--- src/rtl/lsu_pkg.sv ---
// Shared definitions for the load/store unit.
// Contents: RV32I width/sign codes, FSM state encodings, word width, and
// helpers that classify a request as legal or misaligned.
package lsu_pkg;

    localparam int unsigned WORD_W = 32;

    localparam logic [2:0] F3_B  = 3'b000;
    localparam logic [2:0] F3_H  = 3'b001;
    localparam logic [2:0] F3_W  = 3'b010;
    localparam logic [2:0] F3_BU = 3'b100;
    localparam logic [2:0] F3_HU = 3'b101;

    typedef logic [2:0] lsu_state_e;

    localparam lsu_state_e StIdle  = 3'd0;
    localparam lsu_state_e StLoad  = 3'd1;
    localparam lsu_state_e StRmwRd = 3'd2;
    localparam lsu_state_e StWrite = 3'd3;
    localparam lsu_state_e StResp  = 3'd4;

    // Stores have no unsigned variants; loads accept B/H/W/BU/HU.
    function automatic logic f3_legal(input logic we, input logic [2:0] f3);
        if (we) begin
            return (f3 == F3_B) || (f3 == F3_H) || (f3 == F3_W);
        end
        return (f3 == F3_B) || (f3 == F3_H) || (f3 == F3_W) ||
               (f3 == F3_BU) || (f3 == F3_HU);
    endfunction

    // f3[1:0] encodes size: 01 half, 10 word.
    function automatic logic misaligned(input logic [2:0] f3, input logic [1:0] a);
        return ((f3[1:0] == 2'b01) && a[0]) || ((f3[1:0] == 2'b10) && (a != 2'b00));
    endfunction

endpackage

--- src/rtl/lsu_lane_align.sv ---
// Combinational lane logic for the load/store unit.
// Ports:
//   word_i   : word read from memory
//   addr_i   : byte offset within the word
//   funct3_i : RV32I width/sign code
//   wdata_i  : right-aligned store data
//   load_o   : selected lane, sign- or zero-extended
//   merge_o  : memory word with the store lane replaced (SW: wdata_i)
module lsu_lane_align
    import lsu_pkg::*;
(
    input  logic [WORD_W-1:0] word_i,
    input  logic [1:0]        addr_i,
    input  logic [2:0]        funct3_i,
    input  logic [WORD_W-1:0] wdata_i,
    output logic [WORD_W-1:0] load_o,
    output logic [WORD_W-1:0] merge_o
);

    logic [7:0]  byte_sel;
    logic [15:0] half_sel;
    logic        sext;
    logic        unused_wdata;

    assign unused_wdata = ^wdata_i[31:16];

    always_comb begin
        byte_sel = word_i[{addr_i, 3'b000} +: 8];
        half_sel = addr_i[1] ? word_i[31:16] : word_i[15:0];
        // funct3[2] set marks the unsigned variants.
        sext     = ~funct3_i[2];
        load_o   = word_i;
        merge_o  = wdata_i;
        case (funct3_i[1:0])
            2'b00: begin
                load_o  = {{24{byte_sel[7] & sext}}, byte_sel};
                merge_o = word_i;
                merge_o[{addr_i, 3'b000} +: 8] = wdata_i[7:0];
            end
            2'b01: begin
                load_o  = {{16{half_sel[15] & sext}}, half_sel};
                merge_o = word_i;
                if (addr_i[1]) begin
                    merge_o[31:16] = wdata_i[15:0];
                end else begin
                    merge_o[15:0] = wdata_i[15:0];
                end
            end
            default: begin
                load_o  = word_i;
                merge_o = wdata_i;
            end
        endcase
    end

endmodule

--- src/rtl/load_store_unit.sv ---
// Core-side load/store unit for a word-wide data memory.
// One request per valid/ready handshake; sub-word stores use read-modify-write.
// Configuration: define MISALIGN_TRAP_EN to report misaligned half/word accesses
// as errors; otherwise the low address bits are forced aligned.
// Ports:
//   clk_i, reset_n_i             : clock, async active-low reset
//   req_*                        : request handshake, we, funct3, byte addr, store data
//   rsp_*                        : response handshake, load data, error flag
//   mem_read_o, mem_write_o      : memory enables (never both high)
//   mem_addr_o, mem_wdata_o      : word index and write word
//   mem_rdata_i                  : combinational memory read data
module load_store_unit
    import lsu_pkg::*;
#(
    parameter int unsigned DEPTH_WORDS = 64,
    parameter int unsigned ADDR_W      = 32
) (
    input  logic              clk_i,
    input  logic              reset_n_i,
    input  logic              req_valid_i,
    output logic              req_ready_o,
    input  logic              req_we_i,
    input  logic [2:0]        req_funct3_i,
    input  logic [ADDR_W-1:0] req_addr_i,
    input  logic [WORD_W-1:0] req_wdata_i,
    output logic              rsp_valid_o,
    input  logic              rsp_ready_i,
    output logic [WORD_W-1:0] rsp_rdata_o,
    output logic              rsp_err_o,
    output logic              mem_read_o,
    output logic              mem_write_o,
    output logic [WORD_W-1:0] mem_addr_o,
    output logic [WORD_W-1:0] mem_wdata_o,
    input  logic [WORD_W-1:0] mem_rdata_i
);

    localparam int unsigned IdxW = $clog2(DEPTH_WORDS);

    lsu_state_e        state_q, state_d;
    logic [2:0]        f3_q, f3_d;
    logic [IdxW+1:0]   addr_q, addr_d;
    logic [WORD_W-1:0] wdata_q, wdata_d;
    logic [WORD_W-1:0] merge_q, merge_d;
    logic [WORD_W-1:0] rdata_q, rdata_d;
    logic              err_q, err_d;

    logic [IdxW+1:0]   addr_lo;
    logic              bad;
    logic [WORD_W-1:0] load_val;
    logic [WORD_W-1:0] merge_val;
    logic              unused_addr;

    // Address bits above the word index wrap and are ignored.
    assign unused_addr = ^req_addr_i;

    lsu_lane_align u_lane_align (
        .word_i   (mem_rdata_i),
        .addr_i   (addr_q[1:0]),
        .funct3_i (f3_q),
        .wdata_i  (wdata_q),
        .load_o   (load_val),
        .merge_o  (merge_val)
    );

    always_comb begin
        addr_lo = req_addr_i[IdxW+1:0];
        bad     = ~f3_legal(req_we_i, req_funct3_i);
`ifdef MISALIGN_TRAP_EN
        bad = bad | misaligned(req_funct3_i, req_addr_i[1:0]);
`else
        if (req_funct3_i[1:0] == 2'b01) begin
            addr_lo[0] = 1'b0;
        end else if (req_funct3_i[1:0] == 2'b10) begin
            addr_lo[1:0] = 2'b00;
        end
`endif
    end

    always_comb begin
        state_d = state_q;
        f3_d    = f3_q;
        addr_d  = addr_q;
        wdata_d = wdata_q;
        merge_d = merge_q;
        rdata_d = rdata_q;
        err_d   = err_q;
        case (state_q)
            StIdle: begin
                if (req_valid_i) begin
                    f3_d    = req_funct3_i;
                    addr_d  = addr_lo;
                    wdata_d = req_wdata_i;
                    merge_d = req_wdata_i;
                    rdata_d = '0;
                    err_d   = bad;
                    if (bad) begin
                        state_d = StResp;
                    end else if (!req_we_i) begin
                        state_d = StLoad;
                    end else if (req_funct3_i == F3_W) begin
                        state_d = StWrite;
                    end else begin
                        state_d = StRmwRd;
                    end
                end
            end
            StLoad: begin
                rdata_d = load_val;
                state_d = StResp;
            end
            StRmwRd: begin
                merge_d = merge_val;
                state_d = StWrite;
            end
            StWrite: begin
                state_d = StResp;
            end
            StResp: begin
                if (rsp_ready_i) begin
                    rdata_d = '0;
                    err_d   = 1'b0;
                    state_d = StIdle;
                end
            end
            default: begin
                state_d = StIdle;
            end
        endcase
    end

    always_ff @(posedge clk_i or negedge reset_n_i) begin
        if (!reset_n_i) begin
            state_q <= StIdle;
            f3_q    <= '0;
            addr_q  <= '0;
            wdata_q <= '0;
            merge_q <= '0;
            rdata_q <= '0;
            err_q   <= 1'b0;
        end else begin
            state_q <= state_d;
            f3_q    <= f3_d;
            addr_q  <= addr_d;
            wdata_q <= wdata_d;
            merge_q <= merge_d;
            rdata_q <= rdata_d;
            err_q   <= err_d;
        end
    end

    // Ready is masked by reset so every output reads 0 while reset is held.
    assign req_ready_o = reset_n_i && (state_q == StIdle);
    assign mem_read_o  = (state_q == StLoad) || (state_q == StRmwRd);
    assign mem_write_o = (state_q == StWrite);
    assign mem_addr_o  = (mem_read_o || mem_write_o) ?
                         {{(WORD_W - IdxW){1'b0}}, addr_q[IdxW+1:2]} : '0;
    assign mem_wdata_o = mem_write_o ? merge_q : '0;
    assign rsp_valid_o = (state_q == StResp);
    assign rsp_rdata_o = rsp_valid_o ? rdata_q : '0;
    assign rsp_err_o   = rsp_valid_o && err_q;

endmodule

--- config.mk ---
export PLATFORM = asap7
export DESIGN_NAME = load_store_unit
export DESIGN_NICKNAME = d
export VERILOG_FILES = /design/src/rtl/lsu_pkg.sv /design/src/rtl/lsu_lane_align.sv /design/src/rtl/load_store_unit.sv
export SDC_FILE = /design/constraint.sdc
export NUM_CORES = 1
export LEC_CHECK = 0
export ABC_AREA = 1
export BUFFER_PORTS_ARGS = -buffer_cell BUFx3_ASAP7_75t_R
export CAP_MARGIN = 20
export CORE_MARGIN = 1.2
export CORE_UTILIZATION = 26
export CORNER = TC
export CTS_BUF_LIST = BUFx8_ASAP7_75t_R
export CTS_CLUSTER_SIZE = 12
export DETAILED_ROUTE_END_ITERATION = 12
export GPL_TIMING_DRIVEN = 0
export HOLD_SLACK_MARGIN = 5.0
export SYNTH_ARGS = -nofsm -noshare
export SYNTH_HDL_FRONTEND = slang
export SYNTH_SLANG_ARGS = --single-unit
--- constraint.sdc ---
# times in ps, capacitances in fF
create_clock -name clk_i -period 390 [get_ports clk_i]
set_clock_uncertainty 10 [all_clocks]
set_input_delay 19.5 -clock clk_i [delete_from_list [all_inputs] [get_ports clk_i]]
set_output_delay 19.5 -clock clk_i [all_outputs]
set_load 10 [all_outputs]
==> impl_metrics.ini, run 1 <==
[cts]
cts_buffer_depth = 2
insertion_delay_ps = 58
cts_root_buf = BUFx8
path_clk_slew_ps = 20
htreeDepth = 3
cts_tree = built
numCtsBuffers = 9
clock_sinks = 111

[grt]
grt_max_degree = 45
overflow = 0
gr-usage-all-layers = 0.0767
grt_first_pass_wirelength_um = 5010
grt_pass1_vias = 8739

[power_and_ir_drop]
power_mw = 2.43
clkPwrFrac = 0.091
p_sw_frac = 0.502
p_leak_nw = 115
internal_power_mw = 1.21
power.switching_mw = 1.22
p_per_area_mw_per_mm2 = 16500
pwr-share-seq = 0.267
p_comb_frac = 0.641
peakVddDrop_mv = 5.00

[floorplanning]
fp.dieW_um = 22.9
coreArea_um2 = 414
die_height_um = 22.9
io_pins = 205
rows = 75
die_area_um2 = 526
initial_utilization = 0.264

[place]
io_buffer_count = 154
place_area_um2 = 134
routabilityCongestion = 0.564
dp_hpwl_um = 2720

[synthesis]
synth_warnings = 1
yosys.area_share.simple = 0.204
synth-compound-area-share = 0.303
netlist_area_um2 = 110
synth_comb_area_leader = compound AO/OA/AOI/OAI gates
syn-instance-count = 877
postSynthAreaPerCell_um2 = 0.125
synth_cell_types = 25
synth-xor-area-share = 0
ys_ff_latch = 111
ys_seq_area_frac = 0.384
synth_fa_ha_area_frac = 0

[timing]
hold_viol = 0
period_share = 0.956
final-max-slew-violation-count = 0
tightest_slew_ps = 124
slew_headroom = 0.611
finalSetupTns_ps = 0
rsz0062_at_grt = false
max_freq_ghz = 2.68
post-route-min-period_ps = 373
setup_violations = 0

[worst_setup_path]
reg2reg_slack_ps = 30
cpMostUsedCell = BUFx3
path_cells = INVx1, AND3x1, BUFx3, INVx3, BUFx3, NAND2x1, BUFx3
r2r_start = state_q[0]
r2r_cells = 9
critPathSlowestCell = DFFASRHQNx1
crit_fanout = 10
crit-reg2reg-capture = merge_q[21]
required_ps = 361
slowest_delay_ps = 77
worst_ep_arrival_time_ps = 343
crit_type = flip-flop to output port
end_kind = output port
cp-start-kind = flip-flop

[cells_and_area]
postLayoutCellArea_um2 = 147
fin_util = 0.355
area_growth_pct = 34.3
nFillCells = 2087
drive_gt1_frac = 0.372
nNetsFinal = 1428
antenna_cells = 0

[route]
ant_nets = 0
drc = 0
post_drt_wl_per_cell_um = 2.26
wl_m3_um = 1670
wirelength_um = 3340
drtIter0Drc = 153
wirelength_m2_um = 1270
vias = 9362
drt-pass1-iter-count = 4
m4_length_um = 260
vias_per_cell = 6.33

[flow_run]
maxCapViolations = 0

[hold_path]
holdCritPathClass = input port to async pin

[run_status]
status = complete, no violations
## Yosys cell counts
cell,n,area (µm²)
AO32x1,3,0.350
DFFASRHQNx1,111,42.1
TIEHIx1,1,0.0437
AND2x2,46,4.02
OAI21x1,96,11.2
NAND2x1,76,6.65
BUFx3,9,0.787
NAND2x2,1,0.146
TIELOx1,1,0.0437
INVx1,134,5.86
OA21x2,49,5.00
AND3x1,58,5.07
AOI21x1,56,6.53
AO21x1,59,5.16
AOI22x1,5,0.729
NOR2x2,1,0.146
AO22x1,12,1.57
NAND3x2,1,0.292
BUFx6f,1,0.146
OR3x1,1,0.0875
BUFx2,68,4.96
NOR2x1,68,5.95
INVx3,2,0.146
OAI22x1,17,2.48
AO221x1,1,0.146
## worst max-delay path: cells and delay by family (launching register included)
kind / cells / cell delay (ps)
buf+inv: 5 / 154
flops: 1 / 77
simple gates: 2 / 46
## through the flow
| stage | worst slack [ps] | hold WS [ps] | cells |
|---|---|---|---|
| after floorplan | 60.1 | -11.7 | 1012 |
| after global placement | 41.9 | 36.4 | 1316 |
| after detailed placement | 39.7 | 25.7 | 1318 |
| after CTS | 0.890 | 5.33 | 1478 |
| after global routing | 1.58 | 5.05 | 1479 |
| final | 17.3 | 6.79 | 1479 |
## what timing repair did
item | in CTS | in global routing
gates cloned | 0 | 0
hold buffers | 144 | 0
setup buffers | 0 | 1
hold endpoints to repair | 136 | 0
gates resized for setup | 1 | 1
setup endpoints to repair | 1 | 1
## power groups by stage
stage	clock, mW	combinational [mW]	sequential (mW)
6_report	0.222	1.56	0.651
5_1_grt	0.236	1.63	0.660
4_1_cts	0.225	1.56	0.652
3_5_place_dp	0	1.49	0.661
3_3_place_gp	0	1.47	0.660
2_1_floorplan	0	1.25	0.640
## layout by cell type (no fill, tap or decap), types with 3 or more instances in the layout
master and n:
TIELOx1 26, BUFx2 212, NAND2x1 76, AO32x1 3, OAI22x1 17, OA21x2 49, AOI21x1 56, NOR2x1 68
DFFASRHQNx1 111, TIEHIx1 111, AND3x1 58, INVx1 134, BUFx8 11, OAI21x1 96, AND2x2 46, AO21x1 59
AOI22x1 5, AO22x1 12, INVx3 4, BUFx3 164
## layout make-up
| class | count | area, µm² | area share |
|---|---|---|---|
| multi-input cells | 550 | 55.5 | 0.377 |
| flip-flops and latches | 111 | 42.1 | 0.286 |
| repair buffers | 301 | 24.9 | 0.169 |
| inverters | 136 | 6.04 | 0.0410 |
| tie cells | 137 | 5.99 | 0.0407 |
| plain buffers | 78 | 5.89 | 0.0400 |
| well taps | 150 | 4.37 | 0.0297 |
| clock buffers | 11 | 1.92 | 0.0131 |
| clock inverters | 5 | 0.394 | 0.00268 |
## layer usage
metal  vias to the layer above  share of wire  track usage
M1                        3574              -            -
M2                        5108           0.38        0.170
M3                         542           0.50        0.159
M4                         136          0.078       0.0209
M5                           2          0.043       0.0236
M6                           0              0            0
M7                           -              0            0
## worst max-delay path by stage
stage	start	end	slack [ps]	depth (start not counted)
2_1_floorplan	state_q[0]	mem_wdata_o[11]	60	5
3_3_place_gp	state_q[0]	merge_q[19]	42	8
3_5_place_dp	state_q[0]	rdata_q[5]	40	7
4_1_cts	state_q[0]	mem_read_o	0.9	7
5_1_grt	state_q[0]	mem_read_o	2	7
6_report	state_q[0]	mem_read_o	17	7
## registers in the layout (all words and copies together) (netlist names)
register / flops
f3_q: 3
merge_q: 32
rdata_q: 32
err_q: 1
state_q: 3
addr_q: 8
wdata_q: 32
## cells by family after synthesis
logic type / after synthesis
AOI/OAI and AO/OA: 298
and+or+nand+nor: 252
buffers and inverters: 214
DFF: 111
other: 2
(Power assumes the default switching activity.)
==> inputs of run 2 (changes only) <==
--- a/config.mk
+++ b/config.mk
@@ -8,6 +8,8 @@
 export ABC_AREA = 1
 export BUFFER_PORTS_ARGS = -buffer_cell BUFx3_ASAP7_75t_R
 export CAP_MARGIN = 20
+export CELL_PAD_IN_SITES_DETAIL_PLACEMENT = 1
+export CELL_PAD_IN_SITES_GLOBAL_PLACEMENT = 2
 export CORE_MARGIN = 1.2
 export CORE_UTILIZATION = 26
 export CORNER = TC
@@ -16,6 +18,7 @@
 export DETAILED_ROUTE_END_ITERATION = 12
 export GPL_TIMING_DRIVEN = 0
 export HOLD_SLACK_MARGIN = 5.0
+export PLACE_DENSITY_LB_ADDON = 0.1
 export SYNTH_ARGS = -nofsm -noshare
 export SYNTH_HDL_FRONTEND = slang
 export SYNTH_SLANG_ARGS = --single-unit
==> impl_metrics.ini, run 2 (synthesis gave the netlist of run 1 again) <==
[cts]
path_clk_slew_ps = 22
insertion_delay_ps = 59
cts_root_buf = BUFx8
cts_tree = built
htreeDepth = 3
cts_buffer_depth = 2
numCtsBuffers = 9
clock_sinks = 111

[power_and_ir_drop]
power.switching_mw = 1.24
clkPwrFrac = 0.086
p_comb_frac = 0.648
peakVddDrop_mv = 3.36
internal_power_mw = 1.20
p_sw_frac = 0.507
p_per_area_mw_per_mm2 = 16500
p_leak_nw = 115
power_mw = 2.44
pwr-share-seq = 0.266

[grt]
grt_pass1_vias = 9092
grt_max_degree = 52
gr-usage-all-layers = 0.0854
grt_first_pass_wirelength_um = 5500
overflow = 0

[place]
place_area_um2 = 134
dp_hpwl_um = 2970
io_buffer_count = 154
routabilityCongestion = 0.553
placed_cells = 1318

[route]
drc = 0
drtIter0Drc = 102
vias = 9378
m4_length_um = 201
ant_nets = 0
wl_m3_um = 1780
wirelength_um = 3690
drt-pass1-iter-count = 4
vias_per_cell = 6.29
post_drt_wl_per_cell_um = 2.47
wirelength_m2_um = 1580

[floorplanning]
die_height_um = 22.9
die_area_um2 = 526
io_pins = 205
coreArea_um2 = 414
initial_utilization = 0.264
rows = 75
fp.dieW_um = 22.9

[worst_setup_path]
cp_num_buf_inv = 4
end_kind = output port
cp-start-kind = flip-flop
required_ps = 361
crit_fanout = 10
path_cells = INVx1, AND3x1, BUFx3, INVx1, NAND2x1, BUFx3
critPathSlowestCell = DFFASRHQNx1
crit_type = flip-flop to output port
worst_ep_arrival_time_ps = 334
slowest_delay_ps = 75
critical-path-top-delay-family = buffers and inverters

[timing]
tightest_slew_ps = 124
setup_violations = 0
period_share = 0.931
rsz0062_at_grt = false
max_freq_ghz = 2.75
finalSetupTns_ps = 0
final-max-slew-violation-count = 0
slew_headroom = 0.611
hold_viol = 0
post-route-min-period_ps = 363

[cells_and_area]
antenna_cells = 0
area_growth_pct = 34.8
final_cell_mix = BUFx2 (226), BUFx3 (161), INVx1 (135), DFFASRHQNx1 (111), TIEHIx1 (111)
drive_gt1_frac = 0.377
fin_cells = 1491
postLayoutCellArea_um2 = 148
top_regs = merge_q (32), rdata_q (32), wdata_q (32)
final_common_cell = BUFx2
nNetsFinal = 1440

[hold_path]
holdCritPathClass = input port to flip-flop

[flow_run]
maxCapViolations = 0

[run_status]
status = complete, no violations
==> run 2: cell count changes in the layout (fill, tap and decap cells not counted) <==
cell / previous run / this run
BUFx2: 212 / 226
BUFx3: 164 / 161
BUFx4: 0 / 1
BUFx8: 11 / 9
INVx1: 134 / 135
INVx2: 0 / 1
==> run 2: layout make-up <==
class | instances | area (µm²)
Buffer | 76 | 5.72
Clock buffer | 9 | 1.57
Clock inverter | 7 | 0.496
Fill cell | 2700 | 267
Inverter | 136 | 6.04
Multi-Input combinational cell | 550 | 55.5
Sequential cell | 111 | 42.1
Tap cell | 150 | 4.37
Tie cell | 137 | 5.99
Timing Repair Buffer | 315 | 26.0
==> run 2: power groups by stage <==
| stage | clock, mW | combinational [mW] | sequential [mW] |
|---|---|---|---|
| 2_1_floorplan | 0 | 1.25 | 0.640 |
| 3_5_place_dp | 0 | 1.51 | 0.664 |
| 5_1_grt | 0.225 | 1.67 | 0.660 |
| 3_3_place_gp | 0 | 1.51 | 0.663 |
| 6_report | 0.208 | 1.58 | 0.649 |
| 4_1_cts | 0.214 | 1.60 | 0.652 |
==> run 2: what timing repair did <==
| action | CTS | global route |
|---|---|---|
| setup buffers | 1 | 0 |
| hold buffers | 158 | 0 |
| endpoints found under the hold margin | 169 | 0 |
| gates cloned | 0 | 0 |
| setup endpoints to repair | 1 | 2 |
| gates resized for setup | 1 | 1 |
==> run 2: routing by layer <==
metal	track usage	part of all wire
M2	0.200	0.43
M3	0.171	0.48
M4	0.0206	0.055
M5	0.0241	0.034
M6	0	0
M7	0	0
==> run 2: per-stage QoR <==
step	utilization	worst slack (ps)	hold WS [ps]
3_3_place_gp	0.322	30.3	37.9
4_1_cts	0.357	1.47	5.23
5_1_grt	0.357	11.2	6.37
6_report	0.357	26.7	6.87
2_1_floorplan	-	60.1	-11.7
3_5_place_dp	0.324	30.6	21.9
==> run 2: path summary, 6_finish.rpt <==
kind	start	endpoint	slack, ps	cells past startpoint
setup / recovery	state_q[1]	mem_read_o	27	6
hold / removal	mem_rdata_i[19]	rdata_q[19]	7	6
setup reg to reg	state_q[0]	rdata_q[4]	28	8
hold reg to reg	rdata_q[6]	rdata_q[6]	46	1
max in group asynchronous	reset_n_i	wdata_q[9]	305	5
min in group asynchronous	reset_n_i	rdata_q[4]	22	5
==> run 2: worst reg2reg max path: stages (launching register included) <==
cell and delay, ps:
DFFASRHQNx1 64, BUFx3 27, NAND2x2 23, NOR2x2 38
AOI22x1 26, AOI21x1 60, INVx3 44, BUFx6f 36
OAI21x1 16
==> inputs of run 3 (changes only) <==
--- a/config.mk
+++ b/config.mk
@@ -18,7 +18,7 @@
 export DETAILED_ROUTE_END_ITERATION = 12
 export GPL_TIMING_DRIVEN = 0
 export HOLD_SLACK_MARGIN = 5.0
-export PLACE_DENSITY_LB_ADDON = 0.1
+export PLACE_DENSITY = 0.76
 export SYNTH_ARGS = -nofsm -noshare
 export SYNTH_HDL_FRONTEND = slang
 export SYNTH_SLANG_ARGS = --single-unit
==> impl_metrics.ini, run 3 (synthesis gave the netlist of run 1 again) <==
[timing]
finalSetupTns_ps = 0
slew_headroom = 0.395
period_share = 0.956
setup_violations = 0
max_freq_ghz = 2.68
rsz0062_at_grt = false
post-route-min-period_ps = 373
setup_slack_ps = 17.2
hold_viol = 0
tightest_slew_ps = 193
final-max-slew-violation-count = 0

[worst_setup_path]
cp_num_buf_inv = 4
crit_type = flip-flop to flip-flop
worst_ep_arrival_time_ps = 403
reg2reg_slack_ps = 17
cpMostUsedCell = BUFx3
path_cells = BUFx3, NAND2x2, NOR2x1, AND2x2, NOR2x1, BUFx3, BUFx3, AOI21x1, OAI21x1, BUFx2
crit-reg2reg-capture = merge_q[21]
critPathSlowestCell = DFFASRHQNx1
end_kind = flip-flop
cp-start-kind = flip-flop
slowest_delay_ps = 65
r2r_cells = 10
r2r_start = state_q[0]
required_ps = 421
crit_fanout = 10
critical-path-top-delay-family = buffers and inverters

[route]
vias_per_cell = 6.38
drtIter0Drc = 119
drc = 0
drt-pass1-iter-count = 3
vias = 9457
ant_nets = 0
wirelength_um = 3540
post_drt_wl_per_cell_um = 2.39

[cts]
cts_buffer_depth = 2
numCtsBuffers = 9
cts_tree = built
htreeDepth = 3
insertion_delay_ps = 60
path_clk_slew_ps = 22
clock_sinks = 111
cts_root_buf = BUFx8

[cells_and_area]
antenna_cells = 0
drive_gt1_frac = 0.374
fin_cells = 1482
top_regs = merge_q (32), rdata_q (32), wdata_q (32)
area_growth_pct = 34.6
final_common_cell = BUFx2
final_cell_mix = BUFx2 (215), BUFx3 (163), INVx1 (134), DFFASRHQNx1 (111), TIEHIx1 (111)
nFillCells = 2642
nNetsFinal = 1431

[power_and_ir_drop]
p_leak_nw = 115
power_mw = 2.43
p_per_area_mw_per_mm2 = 16500
peakVddDrop_mv = 3.68

[place]
routabilityCongestion = 0.558
post-place-ws_ps = 34.4
io_buffer_count = 154
placed_cells = 1319
dp_hpwl_um = 2830

[hold_path]
min_from = req_wdata_i[25]
holdCritPathClass = input port to flip-flop
hold_end = wdata_q[25]
hold_depth = 5

[flow_run]
maxCapViolations = 0

[floorplanning]
die_height_um = 22.9
coreArea_um2 = 414
fp.dieW_um = 22.9
rows = 75
die_area_um2 = 526
io_pins = 205
initial_utilization = 0.264

[grt]
grt_max_degree = 42
grt_pass1_vias = 9246
overflow = 0
grt_first_pass_wirelength_um = 5320
gr-usage-all-layers = 0.0817

[run_status]
status = complete, no violations
## run 3: cell types whose count changed in the layout (fill, tap and decap cells not counted), sizes merged
cell,change
BUF,-8
INV,-1
## run 3: timing repair
| action | 4_1_cts | 5_1_grt |
|---|---|---|
| hold buffers | 147 | 0 |
| resized for setup | 1 | 1 |
| setup buffers | 1 | 0 |
| endpoints found under the setup margin | 1 | 1 |
| endpoints found under the hold margin | 215 | 0 |
## run 3: layout make-up
type | count | area [µm²] | area share
Inverter | 136 | 6.04 | 0.0409
Sequential cell | 111 | 42.1 | 0.285
Buffer | 77 | 5.80 | 0.0393
Timing Repair Buffer | 305 | 25.5 | 0.173
Clock buffer | 10 | 1.75 | 0.0119
Clock inverter | 6 | 0.437 | 0.00297
Tap cell | 150 | 4.37 | 0.0297
Tie cell | 137 | 5.99 | 0.0406
Multi-Input combinational cell | 550 | 55.5 | 0.377
## run 3: worst reg2reg max path, delay by kind of cell, from the launching register on
kind | cells | stage delay [ps]
buffers and inverters | 4 | 130
DFF | 1 | 65
and+or+nand+nor | 4 | 120
AOI/OAI and AO/OA | 2 | 30
## run 3: power by group
group / total [mW] / internal [mW] / leakage [nW] / switching, mW
clock: 0.213 / 0.0934 / 2.85 / 0.120
combinational: 1.57 / 0.572 / 94.1 / 0.998
sequential: 0.648 / 0.540 / 18.0 / 0.108
## run 3: per-stage QoR
stage	hold WS [ps]	util	instance area [µm²]
floorplan	-11.7	-	116
global placement	37.2	0.322	133
detailed placement	28.8	0.325	135
CTS	5.42	0.356	148
global route	6.27	0.356	147
finish	7.84	0.356	147
## run 3: layer usage
layer	up-vias	GRT usage	routed length, µm	part of all wire
M7	-	0	0	0
M6	0	0	0	0
M5	0	0.0241	152	0.043
M4	127	0.0221	220	0.062
M3	441	0.171	1760	0.50
M2	5309	0.180	1410	0.40
M1	3580	-	-	-
## run 3: worst max-delay path by stage
stage                    start         endpoint  cells after the start
floorplan           state_q[0]  mem_wdata_o[11]                      5
global placement    state_q[0]      merge_q[19]                      8
detailed placement  state_q[0]      merge_q[19]                      8
CTS                 state_q[2]       mem_read_o                      7
global route        state_q[0]      merge_q[21]                     10
finish              state_q[0]      merge_q[21]                     10
